$ cat config.mk
export PLATFORM = ihp-sg13g2
export DESIGN_NAME = multi_row_camera_ctrl_flat
export DESIGN_NICKNAME = d
export VERILOG_FILES = /design/src/rtl/multi_row_camera_ctrl_if.sv /design/src/rtl/multi_row_camera_ctrl.sv /design/src/flat_wrapper.sv
export SDC_FILE = /design/constraint.sdc
export NUM_CORES = 1
export LEC_CHECK = 0
export BUFFER_PORTS_ARGS = -buffer_cell sg13g2_buf_2
export CAP_MARGIN = 20
export CORE_UTILIZATION = 50
export CTS_CLUSTER_DIAMETER = 40
export DETAILED_ROUTE_END_ITERATION = 8
export PLACE_DENSITY = 0.76
export SETUP_SLACK_MARGIN = 0.2
export SKIP_CTS_REPAIR_TIMING = 1
export SLEW_MARGIN = 20
export SYNTH_ARGS = -nofsm -noshare
export SYNTH_HDL_FRONTEND = slang
export SYNTH_SLANG_ARGS = --single-unit
$ cat constraint.sdc
create_clock -name clk -period 2.35 [get_ports clk]
set_clock_uncertainty 0.15 [all_clocks]
set_input_delay 0.3525 -clock clk [delete_from_list [all_inputs] [get_ports clk]]
set_output_delay 0.3525 -clock clk [all_outputs]
set_load 0.02 [all_outputs]
$ cat src/rtl/multi_row_camera_ctrl_if.sv
// Control and status bundle between a frame sequencer (master) and the camera controller (slave).
// The _i/_o suffixes are named from the controller's point of view.
interface multi_row_camera_ctrl_if #(
   parameter int NUM_ROWS = 2,
   parameter int EXP_W    = 5
);
   logic                init_i;
   logic                expInc_i;
   logic                expDec_i;
   logic                continuous_i;
   logic [NUM_ROWS-1:0] nre_o;
   logic                adc_o;
   logic                expose_o;
   logic                erase_o;
   logic                busy_o;
   logic                frameDone_o;
   logic [EXP_W-1:0]    expTime_o;

   modport master (
      output init_i, expInc_i, expDec_i, continuous_i,
      input  nre_o, adc_o, expose_o, erase_o, busy_o, frameDone_o, expTime_o
   );

   modport slave (
      input  init_i, expInc_i, expDec_i, continuous_i,
      output nre_o, adc_o, expose_o, erase_o, busy_o, frameDone_o, expTime_o
   );
endinterface

$ cat src/rtl/multi_row_camera_ctrl.sv
// Multi-row camera sequencer: erase, expose, then read each amplifier row with an optional gap.
// Every output is registered and reflects the state entered on the same clock edge.
module multi_row_camera_ctrl #(
   parameter int NUM_ROWS   = 2,
   parameter int EXP_W      = 5,
   parameter int EXP_MIN    = 2,
   parameter int EXP_MAX    = 30,
   parameter int EXP_RESET  = 15,
   parameter int ADC_CYCLES = 5,
   parameter int GAP_CYCLES = 1
) (
   input logic                    clk,
   input logic                    reset,
   multi_row_camera_ctrl_if.slave bus
);

   localparam int CNT_MAX_A = (EXP_MAX > ADC_CYCLES) ? EXP_MAX : ADC_CYCLES;
   localparam int CNT_MAX   = (CNT_MAX_A > GAP_CYCLES) ? CNT_MAX_A : GAP_CYCLES;
   localparam int CNT_W     = (CNT_MAX > 1) ? $clog2(CNT_MAX) : 1;
   localparam int ROW_W     = (NUM_ROWS > 1) ? $clog2(NUM_ROWS) : 1;

   localparam logic [EXP_W-1:0] EXP_MIN_V   = EXP_W'(EXP_MIN);
   localparam logic [EXP_W-1:0] EXP_MAX_V   = EXP_W'(EXP_MAX);
   localparam logic [EXP_W-1:0] EXP_RESET_V = EXP_W'(EXP_RESET);
   localparam logic [CNT_W-1:0] ADC_LAST    = CNT_W'(ADC_CYCLES - 1);
   localparam logic [CNT_W-1:0] GAP_LAST    = CNT_W'(GAP_CYCLES - 1);
   localparam logic [ROW_W-1:0] LAST_ROW    = ROW_W'(NUM_ROWS - 1);

   typedef enum logic [2:0] {
      IDLE,
      EXPOSE,
      READ,
      GAP,
      DONE
   } state_e;

   state_e              state_q,     state_d;
   logic [CNT_W-1:0]    cnt_q,       cnt_d;
   logic [ROW_W-1:0]    row_q,       row_d;
   logic [EXP_W-1:0]    expTime_q,   expTime_d;
   logic [EXP_W-1:0]    expLat_q,    expLat_d;
   logic [NUM_ROWS-1:0] nre_q,       nre_d;
   logic                adc_q,       adc_d;
   logic                expose_q,    expose_d;
   logic                erase_q,     erase_d;
   logic                busy_q,      busy_d;
   logic                frameDone_q, frameDone_d;
   logic [CNT_W-1:0]    exposeLast;

   // The cycle counter counts 0..duration-1 within each timed state, so the
   // exposure ends when it reaches the latched exposure time minus one.
   assign exposeLast = CNT_W'(expLat_q - EXP_W'(1));

   // Next-state logic; the output values are derived from the state being
   // entered so the registered outputs line up with the state register.
   always_comb begin
      state_d   = state_q;
      cnt_d     = cnt_q;
      row_d     = row_q;
      expTime_d = expTime_q;
      expLat_d  = expLat_q;

      case (state_q)
         IDLE: begin
            if (bus.init_i) begin
               state_d  = EXPOSE;
               cnt_d    = '0;
               row_d    = '0;
               expLat_d = expTime_q;
            end else if (bus.expInc_i && !bus.expDec_i) begin
               if (expTime_q < EXP_MAX_V) begin
                  expTime_d = expTime_q + EXP_W'(1);
               end
            end else if (bus.expDec_i && !bus.expInc_i) begin
               if (expTime_q > EXP_MIN_V) begin
                  expTime_d = expTime_q - EXP_W'(1);
               end
            end
         end

         EXPOSE: begin
            if (cnt_q == exposeLast) begin
               state_d = READ;
               cnt_d   = '0;
               row_d   = '0;
            end else begin
               cnt_d = cnt_q + CNT_W'(1);
            end
         end

         // With no gap configured, rows are read back to back without leaving READ.
         READ: begin
            if (cnt_q == ADC_LAST) begin
               cnt_d = '0;
               if (GAP_CYCLES > 0) begin
                  state_d = GAP;
               end else if (row_q == LAST_ROW) begin
                  state_d = DONE;
               end else begin
                  row_d = row_q + ROW_W'(1);
               end
            end else begin
               cnt_d = cnt_q + CNT_W'(1);
            end
         end

         GAP: begin
            if (cnt_q == GAP_LAST) begin
               cnt_d = '0;
               if (row_q == LAST_ROW) begin
                  state_d = DONE;
               end else begin
                  state_d = READ;
                  row_d   = row_q + ROW_W'(1);
               end
            end else begin
               cnt_d = cnt_q + CNT_W'(1);
            end
         end

         DONE: begin
            cnt_d = '0;
            row_d = '0;
            if (bus.continuous_i) begin
               state_d  = EXPOSE;
               expLat_d = expTime_q;
            end else begin
               state_d = IDLE;
            end
         end

         default: begin
            state_d = IDLE;
            cnt_d   = '0;
            row_d   = '0;
         end
      endcase

      nre_d = '1;
      for (int i = 0; i < NUM_ROWS; i++) begin
         nre_d[i] = !((state_d == READ) && (row_d == ROW_W'(i)));
      end
      adc_d       = (state_d == READ);
      expose_d    = (state_d == EXPOSE);
      erase_d     = (state_d == IDLE) || (state_d == DONE);
      busy_d      = (state_d != IDLE);
      frameDone_d = (state_d == DONE);
   end

   // State, counters and output registers; reset abandons any frame in progress.
   always_ff @(posedge clk) begin
      if (!reset) begin
         state_q     <= IDLE;
         cnt_q       <= '0;
         row_q       <= '0;
         expTime_q   <= EXP_RESET_V;
         expLat_q    <= EXP_RESET_V;
         nre_q       <= '1;
         adc_q       <= 1'b0;
         expose_q    <= 1'b0;
         erase_q     <= 1'b1;
         busy_q      <= 1'b0;
         frameDone_q <= 1'b0;
      end else begin
         state_q     <= state_d;
         cnt_q       <= cnt_d;
         row_q       <= row_d;
         expTime_q   <= expTime_d;
         expLat_q    <= expLat_d;
         nre_q       <= nre_d;
         adc_q       <= adc_d;
         expose_q    <= expose_d;
         erase_q     <= erase_d;
         busy_q      <= busy_d;
         frameDone_q <= frameDone_d;
      end
   end

   assign bus.nre_o       = nre_q;
   assign bus.adc_o       = adc_q;
   assign bus.expose_o    = expose_q;
   assign bus.erase_o     = erase_q;
   assign bus.busy_o      = busy_q;
   assign bus.frameDone_o = frameDone_q;
   assign bus.expTime_o   = expTime_q;

endmodule

$ cat src/flat_wrapper.sv
// flat-port wrapper written by rule: the top's interface ports become plain ports
module multi_row_camera_ctrl_flat 
#(
   parameter int NUM_ROWS   = 2,
   parameter int EXP_W      = 5,
   parameter int EXP_MIN    = 2,
   parameter int EXP_MAX    = 30,
   parameter int EXP_RESET  = 15,
   parameter int ADC_CYCLES = 5,
   parameter int GAP_CYCLES = 1
)
  (clk, reset, bus_init_i, bus_expInc_i, bus_expDec_i, bus_continuous_i, bus_nre_o, bus_adc_o, bus_expose_o, bus_erase_o, bus_busy_o, bus_frameDone_o, bus_expTime_o);
  multi_row_camera_ctrl_if #(.NUM_ROWS(NUM_ROWS), .EXP_W(EXP_W)) bus_i ();
  input logic clk;
  input logic reset;
  input wire logic [$bits(bus_i.init_i)-1:0] bus_init_i;
  input wire logic [$bits(bus_i.expInc_i)-1:0] bus_expInc_i;
  input wire logic [$bits(bus_i.expDec_i)-1:0] bus_expDec_i;
  input wire logic [$bits(bus_i.continuous_i)-1:0] bus_continuous_i;
  output wire logic [$bits(bus_i.nre_o)-1:0] bus_nre_o;
  output wire logic [$bits(bus_i.adc_o)-1:0] bus_adc_o;
  output wire logic [$bits(bus_i.expose_o)-1:0] bus_expose_o;
  output wire logic [$bits(bus_i.erase_o)-1:0] bus_erase_o;
  output wire logic [$bits(bus_i.busy_o)-1:0] bus_busy_o;
  output wire logic [$bits(bus_i.frameDone_o)-1:0] bus_frameDone_o;
  output wire logic [$bits(bus_i.expTime_o)-1:0] bus_expTime_o;
  assign bus_i.init_i = bus_init_i;
  assign bus_i.expInc_i = bus_expInc_i;
  assign bus_i.expDec_i = bus_expDec_i;
  assign bus_i.continuous_i = bus_continuous_i;
  assign bus_nre_o = bus_i.nre_o;
  assign bus_adc_o = bus_i.adc_o;
  assign bus_expose_o = bus_i.expose_o;
  assign bus_erase_o = bus_i.erase_o;
  assign bus_busy_o = bus_i.busy_o;
  assign bus_frameDone_o = bus_i.frameDone_o;
  assign bus_expTime_o = bus_i.expTime_o;
  multi_row_camera_ctrl #(.NUM_ROWS(NUM_ROWS), .EXP_W(EXP_W), .EXP_MIN(EXP_MIN), .EXP_MAX(EXP_MAX), .EXP_RESET(EXP_RESET), .ADC_CYCLES(ADC_CYCLES), .GAP_CYCLES(GAP_CYCLES)) u_core (.clk(clk), .reset(reset), .bus(bus_i));
endmodule
==> out/metrics.yaml, run 1 <==
power_uw: 821
fin_crit_sh_pct: 63.6
cp_max_fo: 7
internal-power_uw: 675
fmax_mhz: 669
first_pass_iters: 4
crit_path_end_kind: "flip-flop"
nets: 209
clock_path_buffers: 2
switching_share_pct: 17.8
die-area_mm2: 0.0112
grt_first_pass_wirelength_um: 6830
cts_made_buffers: 5
tightest_slew_ns: 0.431
ys_ff_latch: 25
peakVddDrop_mv: 3.89
num_antenna_cells: 0
crit_slowest_cell: "dfrbpq_1"
seq_area_frac_synth_pct: 48.7
synth.distinct_cells: 31
layout-drive-gt1-share_pct: 12.7
initial_utilization_pct: 52.4
synthTopCellsByArea: "dfrbpq_1 49%, nand2_1 5.5%, nor2_1 5.5%"
p_leak_uw: 0.129
ios: 18
worst_setup_path_start_kind: "flip-flop"
ant_nets: 0
drt_iter0_markers: 163
routedWlPerCell_um: 20.7
outcome: "finished clean"
yosys_warnings: 1
grt_overflow: 0
worstPathRequired_ns: 2.27
yosysTopAreaCell: "dfrbpq_1"
yosys.area.top_type_share_pct: 48.7
cts_sinks: 25
worstPathArrival_ns: 1.41
die_h_um: 106
synth_ff_type: "dfrbpq_1"
hold_viol: 0
rrSetupSlack_ns: 0.85
p_per_area_mw_per_mm2: 280
power_frac_seq_pct: 70.1
pwr-share-clk_pct: 21.5
r2r-start: "u_core.cnt_q[2]"
num_tap_cells: 0
rsz0062_at_grt: "false"
criticalPathCategory: "flip-flop to flip-flop"
hold_path.class: "flip-flop to flip-flop"
clk_latency_ns: 0.19
numPortBuffers: 17
grt_pass1_vias: 1142
comb_power_share_pct: 8.3
drv_fanout: 0
htreeDepth: 2
grt_max_degree: 9
netlist_instances: 154
grt_usage_pct: 5.63
wl_um: 4230
vias: 1174
wl_metal2_um: 2400
root_buffer: "buf_4"
multi_input_area_mm2: 0.00122
crit_chain: "xnor2_1 -> nor4_1 -> a221oi_1 -> or3_1 -> a221oi_1 -> nand2b_1"
antenna_found_initial: 0
register_area_mm2: 0.00122
ff2ff_path_depth: 6
maxSlewViolCount: 0
syn_area_per_cell_um2: 16.3
critical_path.max_stage_delay_ns: 0.26
critPathLaunch: "u_core.cnt_q[2]"
cts_tree: "built"
clk_pin_slew_worst_paths_ns: 0.05
timing.rr.end: "u_core.bus.nre_o[0]"
maxCapViolations: 0
post-route-drc-count: 0
hpwl_um: 3400
via_per_inst: 5.75
core_area_mm2: 0.00480
power.switching_uw: 146
syn_area_mm2: 0.00251
endpoint: "u_core.bus.nre_o[0]"
areaGrowthSynthToFinish_pct: 16.6
route.metal3.wl_um: 1710
gp_congestion: 0.503
crit_top_cell: "a221oi_1"
max_slew_margin_pct: 82.8
fin_setup_tns_ns: 0
fin_crit_ns: 1.50
rows: 18
die_width_um: 106
setup_viol: 0
wl_metal4_um: 124
num-fill-cells: 256
metal layers:
layer / track usage (%) / part of all wire (%)
Metal2: 15.4 / 57
Metal4: 0.0877 / 2.9
Metal5: 0 / 0
Metal3: 7.98 / 40
cell usage after synthesis, drive strengths merged, types with 5 or more instances:
master	number
a21oi	7
and2	5
and3	6
dfrbpq	25
inv	6
nand2	20
nor2	19
nor4	6
o21ai	10
xnor2	8
xor2	5
placed cells by master (no fill, tap or decap):
cell type | synthesis | routed
dfrbpq_1 | 25 | 25
tiehi | 1 | 25
nor2_1 | 19 | 19
nand2_1 | 19 | 19
buf_2 | 0 | 17
o21ai_1 | 10 | 10
inv_1 | 6 | 9
xnor2_1 | 8 | 8
nor4_1 | 6 | 6
and3_1 | 6 | 6
a21oi_1 | 6 | 6
and2_1 | 5 | 5
xor2_1 | 5 | 5
buf_4 | 1 | 5
a221oi_1 | 4 | 4
nand2b_1 | 4 | 4
nand4_1 | 4 | 4
buf_1 | 2 | 4
mux2_1 | 3 | 3
nor2b_1 | 3 | 3
nor3_1 | 3 | 3
or3_1 | 2 | 2
and4_1 | 2 | 2
nand3_1 | 2 | 2
nand2_2 | 1 | 1
or4_1 | 1 | 1
nor3_2 | 1 | 1
nand3b_1 | 1 | 1
a21o_1 | 1 | 1
or3_2 | 1 | 1
or2_1 | 1 | 1
a21oi_2 | 1 | 1
critical path, delay by kind of cell (launching register included):
kind                      cells  cell delay, ns
DFF                           1            0.26
and+or+nand+nor               3            0.47
xor gates and xnor gates      1            0.14
AOI/OAI and AO/OA             2            0.35
worst min-delay path by stage:
stage / startpoint / end / slack (ns) / cells past startpoint
2_1_floorplan: u_core.row_q / u_core.state_q[2] / 0.12 / 1
3_3_place_gp: u_core.row_q / u_core.state_q[2] / 0.14 / 1
3_5_place_dp: u_core.row_q / u_core.state_q[2] / 0.15 / 1
4_1_cts: u_core.row_q / u_core.state_q[2] / 0.16 / 1
5_1_grt: u_core.row_q / u_core.state_q[2] / 0.18 / 1
6_report: u_core.row_q / u_core.state_q[2] / 0.16 / 1
area by class of cell:
| type | count | share of cell area [%] |
|---|---|---|
| flip-flops and latches | 25 | 41.8 |
| multi-input cells | 119 | 41.6 |
| repair buffers | 21 | 6.25 |
| tie cells | 25 | 6.19 |
| clock buffers | 5 | 2.48 |
| inverters | 6 | 1.11 |
| clock inverters | 3 | 0.557 |
flip-flops by register name, indices dropped and copies added (netlist names):
signal	cells
u_core.bus.adc_o	1
u_core.bus.busy_o	1
u_core.bus.erase_o	1
u_core.bus.expTime_o	5
u_core.bus.expose_o	1
u_core.bus.nre_o	2
u_core.cnt_q	5
u_core.expLat_q	5
u_core.row_q	1
u_core.state_q	3
stage by stage:
| stage | area [um^2] | instances | util [%] | setup WS (ns) | hold WS, ns |
|---|---|---|---|---|---|
| after floorplan | 2690 | 178 | - | 1.04 | 0.121 |
| after global placement | 2840 | 196 | 59.2 | 0.922 | 0.142 |
| final | 2930 | 204 | 61.1 | 0.855 | 0.160 |
| after global routing | 2930 | 204 | 61.1 | 0.707 | 0.180 |
| after CTS | 2930 | 204 | 61.1 | 0.863 | 0.159 |
| after detailed placement | 2840 | 196 | 59.2 | 0.862 | 0.148 |
power groups by stage:
stage	logic [uW]	clock network [uW]	registers, uW
2_1_floorplan	43.7	0	585
3_3_place_gp	65.7	0	582
3_5_place_dp	67.6	0	583
4_1_cts	67.8	182	575
5_1_grt	76.7	198	576
6_report	68.3	177	576
logic make-up (layout without fill, tap and decap cells):
logic type,Yosys count,count (layout),share of synthesized area [%]
flops,25,25,48.7
compound gates,22,22,9.16
buf+inv,9,35,2.45
mux,3,3,2.16
xor+xnor,13,13,7.50
simple gates,81,81,29.7
other cells,1,25,0.289
Power figures use the tool's default switching activity.
==> run 2: changes to the inputs <==
--- a/config.mk
+++ b/config.mk
@@ -5,12 +5,13 @@
 export SDC_FILE = /design/constraint.sdc
 export NUM_CORES = 1
 export LEC_CHECK = 0
+export ABC_AREA = 1
 export BUFFER_PORTS_ARGS = -buffer_cell sg13g2_buf_2
 export CAP_MARGIN = 20
 export CORE_UTILIZATION = 50
 export CTS_CLUSTER_DIAMETER = 40
 export DETAILED_ROUTE_END_ITERATION = 8
-export PLACE_DENSITY = 0.76
+export PLACE_DENSITY = 0.75
 export SETUP_SLACK_MARGIN = 0.2
 export SKIP_CTS_REPAIR_TIMING = 1
 export SLEW_MARGIN = 20
==> constraint.sdc (replaced) <==
create_clock -name clk -period 1.45 [get_ports clk]
set_clock_uncertainty 0.15 [all_clocks]
set_input_delay 0.2175 -clock clk [delete_from_list [all_inputs] [get_ports clk]]
set_output_delay 0.2175 -clock clk [all_outputs]
set_load 0.02 [all_outputs]
==> run 2 against run 1 <==
Synthesized cell count grew 25%. Die area grew 4.2%. Utilization grew 3.7 points. Flip-flop and latch count is the same. Fmax grew 20%. Clock-buffer cell count is the same. Global-route usage shrank 0.26 points. Critical path depth grew 4. Worst hold slack lost 0.071 ns.
==> out/metrics.yaml, run 2 <==
htreeDepth: 2
antenna_found_initial: 0
cp_max_fo: 6
grt_max_degree: 9
wl_um: 4550
ant_nets: 0
fmax_mhz: 802
p_leak_uw: 0.118
grt_first_pass_wirelength_um: 7150
drv_fanout: 0
maxCapViolations: 0
p_per_area_mw_per_mm2: 440
layout-drive-gt1-share_pct: 25.7
fin_crit_sh_pct: 86.0
hp-start: "reset"
num_tap_cells: 0
fin_cells: 249
yosysTopAreaCell: "dfrbpq_1"
synth.most_common_cell: "nand2_1"
yosys_warnings: 1
initial_utilization_pct: 54.2
synth.distinct_cells: 24
nets: 254
die-area_mm2: 0.0117
hpwl_um: 3580
peakVddDrop_mv: 4.59
die_width_um: 108
numPortBuffers: 17
setup_ws_ns: 0.203
worst_setup_path_start_kind: "flip-flop"
timing.rr.end: "u_core.bus.nre_o[0]"
ios: 18
r2r-start: "u_core.expLat_q[1]"
crit_path_end_kind: "flip-flop"
num-fill-cells: 288
cts_tree: "built"
utilization_pct: 64.8
criticalPathCategory: "flip-flop to flip-flop"
ff2ff_path_depth: 10
gp_congestion: 0.474
critPathLaunch: "u_core.expLat_q[1]"
drt_iter0_markers: 70
hold_viol: 0
yosys.area.top_type_share_pct: 45.8
post-route-drc-count: 0
rows: 18
fin_setup_tns_ns: 0
pre_cts_slack_ns: 0.184
endpoint: "u_core.bus.nre_o[0]"
dp.cells: 235
worstPathArrival_ns: 1.17
cts_sinks: 25
die_h_um: 108
rsz0062_at_grt: "true"
syn_area_mm2: 0.00267
via_per_inst: 5.12
ys_ff_latch: 25
max_slew_margin_pct: 93.5
synthTopCellsByArea: "dfrbpq_1 46%, nand2_1 7.3%, a21oi_1 6.1%"
clk_pin_slew_worst_paths_ns: 0.05
grt_usage_pct: 5.37
clock_path_buffers: 2
syn_area_per_cell_um2: 13.9
outcome: "finished clean"
clk_latency_ns: 0.19
design_area_mm2: 0.00320
rrSetupSlack_ns: 0.20
tightest_slew_ns: 0.163
yosys-top-cells-count: "27 x nand2_1, 25 x dfrbpq_1, 25 x inv_1"
grt_pass1_vias: 1195
first_pass_iters: 4
vias: 1275
placed_area_mm2: 0.00302
maxSlewViolCount: 0
routedWlPerCell_um: 18.3
setup_viol: 0
areaGrowthSynthToFinish_pct: 19.6
worstPathRequired_ns: 1.37
fin_crit_ns: 1.25
netlist_instances: 192
grt_overflow: 0
root_buffer: "buf_4"
cts_made_buffers: 5
hold_path.class: "input port to flip-flop"
core_area_mm2: 0.00493
synth_ff_type: "dfrbpq_1"
seq_area_frac_synth_pct: 45.8
final_cell_mix: "25 x inv_1, 25 x nand2_1, 25 x tiehi, 21 x nor2_1, 18 x a21oi_1"
num_antenna_cells: 0
run 2: cell type report:
| type | instances | area, um^2 | share of cell area [%] |
|---|---|---|---|
| multi-input cells | 134 | 1270 | 39.8 |
| flip-flops and latches | 25 | 1240 | 39.0 |
| repair buffers | 26 | 220 | 6.87 |
| inverters | 31 | 189 | 5.91 |
| tie cells | 25 | 181 | 5.68 |
| clock buffers | 5 | 72.6 | 2.27 |
| clock inverters | 3 | 16.3 | 0.511 |
run 2: report_power, final:
part | internal, uW | total [uW] | switching (uW)
Combinational | 57.6 | 156 | 98.9
Clock | 134 | 287 | 153
Sequential | 940 | 963 | 23.0
run 2: worst min-delay path by stage:
stage,cells past startpoint,slack (ns),to
after global routing,3,0.11,u_core.state_q[0]
after global placement,2,0.16,u_core.bus.expTime_o[4]
final,3,0.09,u_core.expLat_q[4]
after floorplan,2,0.14,u_core.expLat_q[3]
after CTS,3,0.09,u_core.expLat_q[4]
after detailed placement,2,0.17,u_core.expLat_q[3]
run 2: cells by family after synthesis:
| family | after synthesis | share of synthesized area [%] |
|---|---|---|
| xor gates and xnor gates | 10 | 5.43 |
| DFF | 25 | 45.8 |
| AOI/OAI and AO/OA | 36 | 12.9 |
| and+or+nand+nor | 88 | 28.4 |
| buffers and inverters | 32 | 7.13 |
| other | 1 | 0.272 |
run 2: metrics by stage:
step	total power, uW	hold WS [ns]
2_1_floorplan	1070	0.140
3_3_place_gp	1110	0.163
3_5_place_dp	1120	0.167
4_1_cts	1400	0.0861
5_1_grt	1460	0.108
6_report	1410	0.0894
run 2: routing by layer:
layer	up-vias	global-route usage (%)	routed length, um
Metal5	-	0	0
Metal4	0	0	175
Metal3	22	7.31	1660
Metal2	540	15.3	2710
Metal1	713	-	-
run 2: worst max-delay path, cell delays in order (launching register included):
cell,delay (ns)
dfrbpq_2,0.23
nor2_2,0.09
nand2_2,0.06
a21oi_1,0.07
nor2_1,0.05
nor2_2,0.08
nand3_1,0.11
nand2_2,0.05
nand2_2,0.07
nor2_2,0.09
nand2_1,0.06
==> run 3: changes to the inputs <==
--- a/config.mk
+++ b/config.mk
@@ -5,13 +5,12 @@
 export SDC_FILE = /design/constraint.sdc
 export NUM_CORES = 1
 export LEC_CHECK = 0
-export ABC_AREA = 1
 export BUFFER_PORTS_ARGS = -buffer_cell sg13g2_buf_2
 export CAP_MARGIN = 20
 export CORE_UTILIZATION = 50
 export CTS_CLUSTER_DIAMETER = 40
 export DETAILED_ROUTE_END_ITERATION = 8
-export PLACE_DENSITY = 0.75
+export PLACE_DENSITY = 0.76
 export SETUP_SLACK_MARGIN = 0.2
 export SKIP_CTS_REPAIR_TIMING = 1
 export SLEW_MARGIN = 20
==> run 3 against run 2 <==
The run now ends with negative setup slack unresolved. Non-clock buffer count increased by 15. Largest power group unchanged. Flip-flop and latch count did not move. Sequential power fell by 2.7%. Critical path type unchanged. First-iteration DRC count grew to 3.1 times the previous value. Highest routed layer unchanged.
==> out/metrics.yaml, run 3 (synthesized netlist as in run 1, its figures left out) <==
outcome: "finished with violations"
failed_checks: "negative setup slack"
ant_nets: 0
numPortBuffers: 17
nets: 229
crit_chain: "xnor2_1 -> nor4_1 -> a221oi_1 -> or3_1 -> a221oi_1 -> nand2b_1"
rows: 18
num_antenna_cells: 0
drt_iter0_markers: 214
rrSetupSlack_ns: -0.04
areaGrowthSynthToFinish_pct: 24.8
maxSlewViolCount: 0
ios: 18
clk_latency_ns: 0.20
clk_pin_slew_worst_paths_ns: 0.05
hold_viol: 0
worstPathRequired_ns: 1.38
grt_pass1_vias: 1173
initial_utilization_pct: 52.4
core_area_mm2: 0.00480
crit_family: "simple AND/OR/NAND/NOR gates"
routedWlPerCell_um: 21.2
cts_made_buffers: 5
final_cell_mix: "25 x tiehi, 21 x buf_1, 20 x buf_2, 19 x nor2_1, 18 x dfrbpq_1"
die_h_um: 106
setup_viol: 3
grt_max_degree: 9
r2r-start: "u_core.cnt_q[2]"
ff2ff_path_depth: 6
worst_setup_path_start_kind: "flip-flop"
hold_slack_ns: 0.0686
vias: 1301
p_per_area_mw_per_mm2: 430
min_to: "u_core.bus.erase_o"
gp_congestion: 0.500
cts_tree: "built"
fmax_mhz: 670
fin_crit_ns: 1.49
die-area_mm2: 0.0112
crit_top_cell: "a221oi_1"
criticalPathCategory: "flip-flop to flip-flop"
hp-start: "reset"
cp.buffers_inverters: 0
layout-drive-gt1-share_pct: 19.2
hold_path.class: "input port to flip-flop"
antenna_found_initial: 0
via_per_inst: 5.81
cts_sinks: 25
grt_overflow: 0
crit_slowest_cell: "a221oi_1"
tightest_slew_ns: 0.270
first_pass_iters: 4
fin_crit_sh_pct: 103
maxCapViolations: 0
wl_um: 4740
setup_ws_ns: -0.0425
critical_path.max_stage_delay_ns: 0.24
hpwl_um: 3270
whs_path_depth: 2
rsz0062_at_grt: "true"
peakVddDrop_mv: 4.62
cp_max_fo: 7
grt_usage_pct: 6.00
utilization_pct: 65.4
final_common_cell: "tiehi"
worstPathArrival_ns: 1.42
num_tap_cells: 0
die_width_um: 106
crit_path_end_kind: "flip-flop"
root_buffer: "buf_4"
max_slew_margin_pct: 89.2
timing.rr.end: "u_core.bus.nre_o[0]"
p_leak_uw: 0.117
clock_path_buffers: 2
grt_first_pass_wirelength_um: 7270
htreeDepth: 2
post-route-drc-count: 0
drv_fanout: 0
==> run 3: cell count changes in the layout (fill, tap and decap cells not counted), sizes merged, moves of 5 or more <==
cell / delta
a21oi: -12
inv: -25
and2: +5
nand2: -17
nor2: -8
nor4: +6
buf: +15
==> run 3: worst reg2reg max path, stage by stage (launching register included) <==
cell and delay, ns:
dfrbpq_2 0.23, xnor2_1 0.15, nor4_1 0.20, a221oi_1 0.12, or3_1 0.20, a221oi_1 0.24, nand2b_1 0.09
==> run 3: worst max-delay path by stage <==
stage | slack (ns) | startpoint | end | cells past startpoint
final | -0.04 | u_core.cnt_q[2] | u_core.bus.nre_o[0] | 6
after CTS | -0.06 | u_core.expLat_q[0] | u_core.cnt_q[1] | 6
after global placement | 0.08 | u_core.cnt_q[2] | u_core.bus.nre_o[0] | 6
after floorplan | 0.21 | u_core.expLat_q[0] | u_core.bus.nre_o[0] | 6
after detailed placement | 0.03 | u_core.expLat_q[0] | u_core.bus.nre_o[0] | 6
after global routing | -0.15 | u_core.cnt_q[2] | u_core.bus.nre_o[0] | 6
==> run 3: where the power goes <==
group / switching, uW / internal, uW / total, uW
sequential: 17.4 / 919 / 937
clock: 150 / 134 / 284
combinational: 75.1 / 54.3 / 129
total: 243 / 1110 / 1350
==> run 3: layout make-up <==
type	instances	area (um^2)
Sequential cell	25	1240
Inverter	6	32.7
Clock buffer	5	72.6
Multi-Input combinational cell	119	1260
Clock inverter	3	16.3
Tie cell	25	181
Fill cell	248	1660
Timing Repair Buffer	41	334
==> run 3: through the flow <==
stage / setup TNS, ns / total power (uW) / setup WS [ns] / cells / instance area (um^2)
final: -0.0892 / 1350 / -0.0425 / 224 / 3140
after global routing: -0.948 / 1400 / -0.154 / 224 / 3140
after global placement: 0 / 1050 / 0.0794 / 200 / 2880
after detailed placement: 0 / 1060 / 0.0343 / 200 / 2880
after CTS: -0.277 / 1340 / -0.0635 / 208 / 2960
after floorplan: 0 / 1020 / 0.206 / 178 / 2690
==> run 3: metal layers <==
metal	part of all wire [%]	routed length (um)	GRT usage, %	up-vias
Metal1	-	-	-	670
Metal2	56	2670	17.5	558
Metal3	36	1700	7.72	73
Metal4	7.9	374	0	0
Metal5	0	0	0	-
